==> src/rtl/branch_flow_ctrl.sv <==
// Branch sequencing for the ID-stage resolver: gates evaluation against hazards
// and memory freezes, drives PC redirect / flush / bubble, keeps perf counters.
module branch_flow_ctrl #(
  parameter int CNT_W = 16
) (
  input  logic             clk,
  input  logic             rst,
  input  logic [1:0]       br_type,
  input  logic             br_taken,
  input  logic [31:0]      br_target,
  input  logic             hazard,
  input  logic             mem_ready,
  output logic             pc_src,
  output logic [31:0]      pc_target,
  output logic             pc_freeze,
  output logic             ifid_freeze,
  output logic             ifid_flush,
  output logic             idex_bubble,
  output logic             pipe_freeze,
  output logic [CNT_W-1:0] br_count,
  output logic [CNT_W-1:0] taken_count
);

  typedef enum logic {RUN = 1'b0, REDIRECT = 1'b1} state_t;

  state_t state, state_nxt;
  logic   eval, take;

  localparam logic [CNT_W-1:0] CNT_MAX = {CNT_W{1'b1}};

  // Evaluation only happens in an unfrozen, hazard-free RUN cycle.
  assign eval = !rst && mem_ready && (state == RUN) && !hazard && (br_type != 2'b00);
  assign take = eval && br_taken;

  always_ff @(posedge clk) begin
    if (rst) state <= RUN;
    else     state <= state_nxt;
  end

  always_comb begin
    state_nxt = state;
    if (mem_ready) begin
      case (state)
        REDIRECT: state_nxt = RUN;
        default:  state_nxt = take ? REDIRECT : RUN;
      endcase
    end
  end

  always_comb begin
    pc_src      = 1'b0;
    pc_freeze   = 1'b0;
    ifid_freeze = 1'b0;
    ifid_flush  = 1'b0;
    idex_bubble = 1'b0;
    pipe_freeze = 1'b0;
    if (rst) begin
      // reset overrides everything, including the memory freeze
    end else if (!mem_ready) begin
      pc_freeze   = 1'b1;
      ifid_freeze = 1'b1;
      pipe_freeze = 1'b1;
    end else if (state == REDIRECT) begin
      pc_src      = 1'b1;
      ifid_flush  = 1'b1;
      idex_bubble = 1'b1;
    end else if (hazard) begin
      pc_freeze   = 1'b1;
      ifid_freeze = 1'b1;
      idex_bubble = 1'b1;
    end
  end

  always_ff @(posedge clk) begin
    if (rst) begin
      pc_target   <= '0;
      br_count    <= '0;
      taken_count <= '0;
    end else begin
      if (take) pc_target <= br_target;
      if (eval && br_count != CNT_MAX)    br_count    <= br_count + CNT_W'(1);
      if (take && taken_count != CNT_MAX) taken_count <= taken_count + CNT_W'(1);
    end
  end

endmodule
==> config.mk <==
export PLATFORM = asap7
export DESIGN_NAME = branch_flow_ctrl
export DESIGN_NICKNAME = d
export VERILOG_FILES = /design/src/rtl/branch_flow_ctrl.sv
export SDC_FILE = /design/constraint.sdc
export NUM_CORES = 1
export LEC_CHECK = 0
export ABC_AREA = 1
export ABC_CLOCK_PERIOD_IN_PS = 340
export BUFFER_PORTS_ARGS = -buffer_cell BUFx2_ASAP7_75t_R
export CAP_MARGIN = 20
export CORE_UTILIZATION = 34
export CORNER = TC
export CTS_CLUSTER_DIAMETER = 5
export DETAILED_ROUTE_END_ITERATION = 10
export PLACE_DENSITY_LB_ADDON = 0.25
export REMOVE_ABC_BUFFERS = 1
export SLEW_MARGIN = 40
export SYNTH_ARGS = -nofsm -noshare
export SYNTH_HDL_FRONTEND = slang
export SYNTH_SLANG_ARGS = --single-unit
==> constraint.sdc <==
# times in ps, capacitances in fF
create_clock -name clk -period 340 [get_ports clk]
set_clock_uncertainty 10 [all_clocks]
set_input_delay 17 -clock clk [delete_from_list [all_inputs] [get_ports clk]]
set_output_delay 17 -clock clk [all_outputs]
set_load 10 [all_outputs]
Yosys cells after proc, flatten, opt, wreduce, memory -nomap -nowiden. Index checks and enable logic that the tools add are counted.

Register bits after elaboration: 65. Bits of input ports: 39. Word-level logic and storage cells: 33.

Add/subtract/negate cells: 2. Equality and inequality tests: 2. Muxes and demuxes: 14. Bitwise operators: 1. Reductions and logical operators: 10.

Operators with widths (number): 16-bit by 1-bit adder with 16-bit output, second input constant (2); 16-bit inequality test, second input constant (2); 1-bit 2-to-1 mux (14); 1-bit logical AND (7); 1-bit zero test (2); 2-bit nonzero test (1); 1-bit inverter (1).

Depth between registers and ports, before layout. Gate-level depths: netlist of run 1.

Depth in word-level cells: 8. Depth in mapped cells: 10. Depth with buffers taken out: 9.

Worst setup path after synthesis of run 1. Ideal clock, no wire load.

Kind: reg2reg. Start: register taken_count[2]. End: register taken_count[8]. Arrival time: 249.8 ps. Path slack: 59.8 ps. Cell stages (with the launch flop): 8. Buffers on the path: 0. Period minus slack after synthesis: 280.2 ps. Path through: DFFHQNx1 -> INVx1 -> NAND2x1 -> NOR2x1 -> NAND2x1 -> NOR2x1 -> AO21x1 -> NOR2x1.

Word-level cells in the longest chain between the ends: 2. Elaborated cells between the ends (all ways): 3. Those cells by class: add/sub (1); eq/ne (1); reduce/logical (1).

Ends and longest elaborated chain: from (decl) (line 21) `output logic [CNT_W-1:0] taken_count`; from (signal assigned) (line 82) `if (take && taken_count != CNT_MAX) taken_count <= taken_count + CNT_W'(1);`; parallel branches: the longest is 2 deep, another holds 16-bit by 1-bit adder with 16-bit output.

Parallel ways; which one is timed is not known. A chain may end at the register's enable or synchronous reset.

Worst setup path in the final report of run 1.
Start: register taken_count[0]. End: register taken_count[10].

The elaborated chain is that of the path after synthesis.

==> results of run 1 <==
[layer usage]
metal / GRT usage [%] / share of wire (%) / vias to the layer above
M6: 0 / 0 / 0
M7: 0 / 0 / -
M2: 14.6 / 39 / 2070
M3: 12.7 / 44 / 197
M5: 3.28 / 5.0 / 0
M4: 3.98 / 12 / 61
M1: - / - / 1752
[layout make-up]
class	instances	share of cell area (%)
Sequential cell	65	26.4
Timing Repair Buffer	214	23.1
Clock buffer	11	1.73
Tap cell	90	3.66
Inverter	79	4.94
Multi-Input combinational cell	271	39.7
Clock inverter	4	0.447
[cells by family (layout without fill, tap and decap cells)]
| kind of cell | count (synthesis) | in the layout | synth area share [%] |
|---|---|---|---|
| compound gates | 121 | 121 | 26.1 |
| xor+xnor | 7 | 7 | 2.14 |
| buf+inv | 96 | 308 | 9.69 |
| flops | 65 | 65 | 36.1 |
| simple gates | 143 | 143 | 26.0 |
[report_power, final]
part	internal, mW	switching [mW]	total (mW)
registers	0.231	0.00317	0.234
logic	0.0355	0.0476	0.0831
clock network	0.0704	0.0845	0.155
[layout by cell type (no fill, tap or decap), drive strengths merged]
cell type    n
NAND3        5
INV         83
DFFHQN      65
AND3         6
OR3          1
NOR3         2
AND2        16
OR2          1
NAND2       48
NOR2        64
AOI211       1
AO21        14
OA21         2
BUF        225
AOI21       61
OAI21       43
XOR2         7
[sequential cells by signal, summed over array words and instances (netlist names)]
register / cells
br_count: 16
pc_target: 32
taken_count: 16
state: 1
[critical path: stages, from the launching register on]
cell and delay (ps):
DFFHQNx1 69, NOR2x1 34, NAND2x1 33, NOR2x1 32, NAND2x1 41, BUFx3 37, AO21x1 25, NOR2x1 10
[path summary, 6_finish.rpt]
check | slack, ps | startpoint | endpoint | cells after the start
min | 5 | rst | taken_count[1]$_SDFFE_PP0P_ | 3
max | 41 | taken_count[0]$_SDFFE_PP0P_ | taken_count[10]$_SDFFE_PP0P_ | 7
min reg2reg | 42 | pc_target[21]$_SDFFE_PP0P_ | pc_target[21]$_SDFFE_PP0P_ | 1
max reg2reg | 41 | taken_count[0]$_SDFFE_PP0P_ | taken_count[10]$_SDFFE_PP0P_ | 7
[timing repair]
item,in CTS,in global routing
hold buffers,98,0
setup buffers,0,1
hold endpoints to repair,33,0
setup endpoints to repair,0,15
==> flow_metrics.env, run 1 <==
export IMPL_startpoint_type="flip-flop"
export IMPL_wl_per_cell_um=1.50
export IMPL_cts_repair_resized=0
export IMPL_n_fill_cell=767
export IMPL_finish_net_count=679
export IMPL_drive_above_1_share_pct=41.5
export IMPL_htree_levels=3
export IMPL_fin_ws_ps=41.3
export IMPL_cts_buffers=9
export IMPL_die_area_sq_um=208
export IMPL_cap_violations=0
export IMPL_yosysTopAreaCell="DFFHQNx1"
export IMPL_tritoncts="built"
export IMPL_drt_iter0_markers=55
export IMPL_ys_types=26
export IMPL_wl_m2_um=428
export IMPL_synth_common_cells="75 x INVx1, 65 x DFFHQNx1, 61 x AOI21x1, 61 x NOR2x1, 45 x NAND2x1"
export IMPL_cts_buffer_depth=2
export IMPL_design_area_sq_um=71.7
export IMPL_finalSetupTns_ps=0
export IMPL_min_period_ps=299
export IMPL_status="finished clean"
export IMPL_tightest_slew_ps=123
export IMPL_synth_main_ff_cell="DFFHQNx1"
export IMPL_irDropWorstVdd_uv=1690
export IMPL_row_count=45
export IMPL_ff_latch_area_sq_um=19.0
export IMPL_cts_clk_slew_worst_paths_ps=21
export IMPL_final_core_util_pct=47.7
export IMPL_min_period_over_period_pct=87.9
export IMPL_arrival_ps=346
export IMPL_multiInputGateArea_sq_um=28.5
export IMPL_yosys_register_bits=65
export IMPL_grt_pass1_wl_mm=1.90
export IMPL_powerDensity_nw_per_um2=6580
export IMPL_dpl_cell_area_sq_um=62.9
export IMPL_coreArea_sq_um=150
export IMPL_slew_viol_final=0
export IMPL_grt_pass1_vias=4280
export IMPL_syn_area_sq_um=52.5
export IMPL_ys_seq_area_share_pct=36.1
export IMPL_dpl_worst_slack_ps=41.0
export IMPL_dieHeight_um=14.4
export IMPL_max_slew_margin_rel_pct=61.5
export IMPL_dp_hpwl_um=806
export IMPL_setup_violations=0
export IMPL_viasPerCell=5.56
export IMPL_routed_wl_mm=1.10
export IMPL_place_port_buffers=108
export IMPL_m3_length_um=487
export IMPL_netlist_instances=432
export IMPL_clk_latency_ps=63
export IMPL_final_hold_violation_count=0
export IMPL_m4_length_um=128
export IMPL_synth_top_cell_area_share_pct=36.1
export IMPL_cts_root_buf="BUFx4"
export IMPL_power_leakage_nw=64.0
export IMPL_hold_slack_ps=5.47
export IMPL_total_power_mw=0.472
export IMPL_grt_max_degree=65
export IMPL_clock_sinks=65
export IMPL_overflow=0
export IMPL_place_gp_congestion=0.558
export IMPL_synthArstFlopShare_pct=0
export IMPL_diodes=0
export IMPL_firstDrtPassIters=4
export IMPL_rsz0062_at_grt="no"
export IMPL_io_pins=109
export IMPL_fmaxAchievable_ghz=3.35
export IMPL_remaining_drc_errors=0
export IMPL_endpoint_kind="flip-flop"
export IMPL_vias=4080
export IMPL_dp_cells=620
export IMPL_yosys_warnings=1
export IMPL_avgSynthCellArea_sq_um=0.122
export IMPL_crit_type="reg2reg"
export IMPL_grt_usage_pct=7.02
export IMPL_die_width_um=14.4
export IMPL_synthTopCellsByArea="DFFHQNx1 36%, AOI21x1 14%, NOR2x1 10%"
export IMPL_hold_class="in2reg"
export IMPL_areaGrowthSynthToFinish_pct=36.5
export IMPL_start_util_pct=35.0
export IMPL_path_max_fanout=8
export IMPL_finalNonFillerCells=734
export IMPL_synth_most_common_cell="INVx1"
export IMPL_worst_ep_required_time_ps=388
export IMPL_ant_nets=0
No activity file was read; power rests on OpenSTA's default activity.
==> run 2: changes to the inputs <==
- ABC_AREA: 1 -> unset
- REMOVE_ABC_BUFFERS: 1 -> unset
==> flow_metrics.env, run 2 <==
export IMPL_setup_violations=0
export IMPL_endpoint_kind="flip-flop"
export IMPL_arrival_ps=347
export IMPL_cts_repair_resized=0
export IMPL_cts_root_buf="BUFx4"
export IMPL_avgSynthCellArea_sq_um=0.126
export IMPL_tritoncts="built"
export IMPL_synth_common_cells="75 x INVx1, 65 x DFFHQNx1, 39 x OA211x2"
export IMPL_largest_register="pc_target"
export IMPL_syn_area_sq_um=44.1
export IMPL_ys_types=25
export IMPL_clock_sinks=65
export IMPL_finalNonFillerCells=580
export IMPL_crit_path_end="taken_count[15]$_SDFFE_PP0P_"
export IMPL_path_max_fanout=9
export IMPL_synth_most_common_cell="INVx1"
export IMPL_dpl_cell_area_sq_um=53.7
export IMPL_viasPerCell=6.22
export IMPL_power_leakage_nw=57.1
export IMPL_place_port_buffers=108
export IMPL_min_period_over_period_pct=91.0
export IMPL_yosys_warnings=1
export IMPL_remaining_drc_errors=0
export IMPL_top_regs="pc_target: 32 flops, br_count: 16 flops, taken_count: 16 flops"
export IMPL_yosys_register_bits=65
export IMPL_rsz0062_at_grt="no"
export IMPL_max_slew_margin_rel_pct=71.8
export IMPL_io_pins=109
export IMPL_netlist_instances=351
export IMPL_cts_buffers=9
export IMPL_synth_main_ff_cell="DFFHQNx1"
export IMPL_cts_buffer_depth=2
export IMPL_startpoint_type="flip-flop"
export IMPL_final_core_util_pct=46.1
export IMPL_htree_levels=3
export IMPL_cap_violations=0
export IMPL_n_fill_cell=652
export IMPL_regToRegEndpoint="taken_count[15]$_SDFFE_PP0P_"
export IMPL_hold_slack_ps=5.53
export IMPL_fmaxAchievable_ghz=3.23
export IMPL_largest_register_ffs=32
export IMPL_grt_usage_pct=6.98
export IMPL_clk_latency_ps=62
export IMPL_finalSetupTns_ps=0
export IMPL_drt_iter0_markers=56
export IMPL_powerDensity_nw_per_um2=7620
export IMPL_yosysTopAreaCell="DFFHQNx1"
export IMPL_design_area_sq_um=57.8
export IMPL_ys_seq_area_share_pct=43.0
export IMPL_synthArstFlopShare_pct=0
export IMPL_cts_clk_slew_worst_paths_ps=22
export IMPL_startpoint="taken_count[10]$_SDFFE_PP0P_"
export IMPL_dieHeight_um=13.4
export IMPL_crit_type="reg2reg"
export IMPL_overflow=0
export IMPL_min_period_ps=310
export IMPL_place_gp_congestion=0.541
export IMPL_wl_per_cell_um=1.77
export IMPL_drive_above_1_share_pct=54.6
export IMPL_final_hold_violation_count=0
export IMPL_grt_pass1_wl_mm=1.60
export IMPL_areaGrowthSynthToFinish_pct=31.1
export IMPL_row_count=41
export IMPL_dpl_worst_slack_ps=33.2
export IMPL_slew_viol_final=0
export IMPL_tightest_slew_ps=90.4
export IMPL_total_power_mw=0.441
export IMPL_fin_ws_ps=30.5
export IMPL_irDropWorstVdd_uv=2450
export IMPL_start_util_pct=35.1
export IMPL_layout_commonest_cell="BUFx2"
export IMPL_ant_nets=0
export IMPL_coreArea_sq_um=126
export IMPL_die_width_um=13.4
export IMPL_vias=3606
export IMPL_holdPathStages=4
export IMPL_grt_pass1_vias=3384
export IMPL_dp_hpwl_um=738
export IMPL_die_area_sq_um=179
export IMPL_dp_cells=530
export IMPL_final_cell_mix="145 x BUFx2, 75 x INVx1, 65 x DFFHQNx1"
export IMPL_synth_fp_nets=390
export IMPL_synthTopCellsByArea="DFFHQNx1 43%, OA211x2 10%, INVx1 7.4%"
export IMPL_worst_ep_required_time_ps=377
export IMPL_grt_max_degree=40
export IMPL_rrSetupSlack_ps=30
export IMPL_synth_top_cell_area_share_pct=43.0
export IMPL_hold_class="in2reg"
export IMPL_routed_wl_mm=1.03
export IMPL_reg2reg_depth=5
export IMPL_diodes=0
export IMPL_firstDrtPassIters=4
export IMPL_reg2reg_from="taken_count[10]$_SDFFE_PP0P_"
export IMPL_finish_net_count=533
export IMPL_status="finished clean"
==> run 2: cell count changes after synthesis, moves of 36 or more <==
cell / change
NOR2x1: -54
NAND2x1: -41
OAI21x1: -37
OR2x2: +36
AOI21x1: -57
OA211x2: +39
==> run 2: worst max-delay path, cell delays in order, from the launching register on <==
cell and delay [ps]:
DFFHQNx1 71, OR4x1 40, NOR3x1 32, OR4x1 68
OR5x1 56, AOI21x1 13
==> run 2: worst min path at each step <==
stage	from	end	slack, ps
3_5_place_dp	br_count[15]$_SDFFE_PP0P_	br_count[15]$_SDFFE_PP0P_	49
5_1_grt	mem_ready	state$_SDFFE_PP0P_	2
6_report	mem_ready	state$_SDFFE_PP0P_	6
4_1_cts	mem_ready	state$_SDFFE_PP0P_	3
3_3_place_gp	taken_count[15]$_SDFFE_PP0P_	taken_count[15]$_SDFFE_PP0P_	48
2_1_floorplan	rst	br_count[13]$_SDFFE_PP0P_	5
==> run 2: cells by family after synthesis <==
logic type      count (synthesis)  share of synthesized area (%)
xor+xnor                        5                           1.82
simple gates                  116                           25.3
buf+inv                        93                           10.4
compound gates                 72                           19.5
flops                          65                           43.0
==> run 2: per-layer routing <==
metal	global-route usage, %	vias up	routed length [um]
M7	0	-	0
M6	0	0	0
M5	3.47	2	57
M4	2.85	60	112
M3	12.3	256	442
M2	16.0	1822	413
M1	-	1466	-
==> run 2: area by class of cell <==
| cell class | instances | area, sq um | share of cell area, % |
|---|---|---|---|
| Multi-Input combinational cell | 193 | 20.6 | 35.6 |
| Sequential cell | 65 | 19.0 | 32.8 |
| Timing Repair Buffer | 150 | 11.1 | 19.2 |
| Inverter | 75 | 3.28 | 5.67 |
| Tap cell | 82 | 2.39 | 4.14 |
| Clock buffer | 13 | 1.39 | 2.40 |
| Clock inverter | 2 | 0.146 | 0.252 |
==> run 2: timing repair <==
action	4_1_cts	5_1_grt
setup buffers	0	0
hold buffers	35	0
endpoints found under the hold margin	44	0
endpoints found under the setup margin	0	0
==> run 2: report_power, final <==
part | switching, mW | internal (mW) | total, mW
clock network | 0.0792 | 0.0731 | 0.152
registers | 0.00137 | 0.231 | 0.232
logic | 0.0335 | 0.0227 | 0.0562
==> run 3: changes to the inputs <==
- CORE_MARGIN: unset -> 1
- REMOVE_ABC_BUFFERS: unset -> 1
==> flow_metrics.env, run 3 (synthesis gave the netlist of run 2 again) <==
export IMPL_status="finished clean"
export IMPL_rsz0062_at_grt="no"
export IMPL_cts_buffer_depth=2
export IMPL_start_util_pct=35.1
export IMPL_powerDensity_nw_per_um2=8710
export IMPL_tightest_slew_ps=98.8
export IMPL_dp_hpwl_um=745
export IMPL_multiInputGateArea_sq_um=20.6
export IMPL_total_power_mw=0.513
export IMPL_row_count=41
export IMPL_m4_length_um=100
export IMPL_firstDrtPassIters=3
export IMPL_max_slew_margin_rel_pct=69.1
export IMPL_irDropWorstVdd_uv=2920
export IMPL_areaGrowthSynthToFinish_pct=33.4
export IMPL_diodes=0
export IMPL_drive_above_1_share_pct=54.9
export IMPL_grt_max_degree=45
export IMPL_reg2reg_from="br_count[0]$_SDFFE_PP0P_"
export IMPL_tritoncts="built"
export IMPL_ant_nets=0
export IMPL_cts_buffers=9
export IMPL_drt_iter0_markers=78
export IMPL_startpoint_type="flip-flop"
export IMPL_min_period_ps=309
export IMPL_cts_clk_slew_worst_paths_ps=22
export IMPL_finish_net_count=535
export IMPL_overflow=0
export IMPL_slew_viol_final=0
export IMPL_viasPerCell=6.25
export IMPL_grt_pass1_wl_mm=1.60
export IMPL_top_regs="pc_target: 32 flops, br_count: 16 flops, taken_count: 16 flops"
export IMPL_die_area_sq_um=179
export IMPL_power_leakage_nw=58.6
export IMPL_place_gp_congestion=0.523
export IMPL_htree_levels=3
export IMPL_grt_pass1_vias=3448
export IMPL_hp_start="br_target[16]"
export IMPL_wl_per_cell_um=1.75
export IMPL_largest_register_ffs=32
export IMPL_largest_register="pc_target"
export IMPL_n_fill_cell=656
export IMPL_m3_length_um=448
export IMPL_endpoint_kind="flip-flop"
export IMPL_routed_wl_mm=1.02
export IMPL_setup_violations=0
export IMPL_clk_latency_ps=63
export IMPL_fmaxAchievable_ghz=3.23
export IMPL_cap_violations=0
export IMPL_hold_slack_ps=12.5
export IMPL_final_cell_mix="146 x BUFx2, 75 x INVx1, 65 x DFFHQNx1"
export IMPL_io_pins=109
export IMPL_hold_class="in2reg"
export IMPL_min_period_over_period_pct=91.0
export IMPL_cts_root_buf="BUFx4"
export IMPL_die_width_um=13.4
export IMPL_final_hold_violation_count=0
export IMPL_dieHeight_um=13.4
export IMPL_grt_usage_pct=7.01
export IMPL_cts_repair_resized=0
export IMPL_wl_m2_um=403
export IMPL_coreArea_sq_um=126
export IMPL_path_max_fanout=7
export IMPL_clock_sinks=65
export IMPL_arrival_ps=349
export IMPL_ff_latch_area_sq_um=19.0
export IMPL_worst_ep_required_time_ps=379
export IMPL_crit_type="reg2reg"
export IMPL_startpoint="br_count[0]$_SDFFE_PP0P_"
export IMPL_vias=3641
export IMPL_rrSetupSlack_ps=31
export IMPL_place_port_buffers=108
export IMPL_remaining_drc_errors=0
export IMPL_layout_commonest_cell="BUFx2"
-- run 3: timing repair --
item	4_1_cts	5_1_grt
hold buffers	37	0
setup buffers	0	0
hold endpoints to repair	40	0
-- run 3: path summary, 6_finish.rpt --
check                                 endpoint  depth (start not counted)
setup / recovery     br_count[13]$_SDFFE_PP0P_                          5
hold / removal      pc_target[16]$_SDFFE_PP0P_                          4
setup reg to reg     br_count[13]$_SDFFE_PP0P_                          5
hold reg to reg   taken_count[15]$_SDFFE_PP0P_                          1
-- run 3: area by class of cell --
type                    count  area share (%)
multi-input cells         193            35.0
clock buffers              15            4.06
flip-flops and latches     65            32.2
clock inverters             1           0.124
repair buffers            152            19.0
inverters                  75            5.57
well taps                  82            4.06
-- run 3: critical path: stages (launching register included) --
cell,delay [ps]
DFFHQNx1,67
OR4x2,61
OR4x2,62
OR3x1,42
OR3x1,36
AOI221x1,16
-- run 3: stage by stage --
step	std cells	instance area [sq um]	util, %	TNS (ps)	setup slack [ps]
after global placement	530	53.7	42.8	0	35.5
after detailed placement	530	53.7	42.8	0	31.8
after CTS	583	58.8	46.9	0	30.6
after global routing	583	58.8	46.9	0	23.5
final	583	58.8	46.9	0	30.8
after floorplan	333	42.8	-	-483	-60.2
-- run 3: power by group --
group          switching [mW]  leakage, nW  internal [mW]  total, mW
Clock                  0.0848         3.40          0.140      0.224
Combinational          0.0336         41.0         0.0230     0.0566
Sequential            0.00140         14.3          0.230      0.232
Total                   0.120         58.6          0.393      0.513
-- run 3: metal layers --
metal / share of wire, % / global-route usage, %
M7: 0 / 0
M3: 44 / 12.4
M2: 39 / 15.7
M6: 0 / 0
M5: 6.8 / 3.84
M4: 9.8 / 2.83
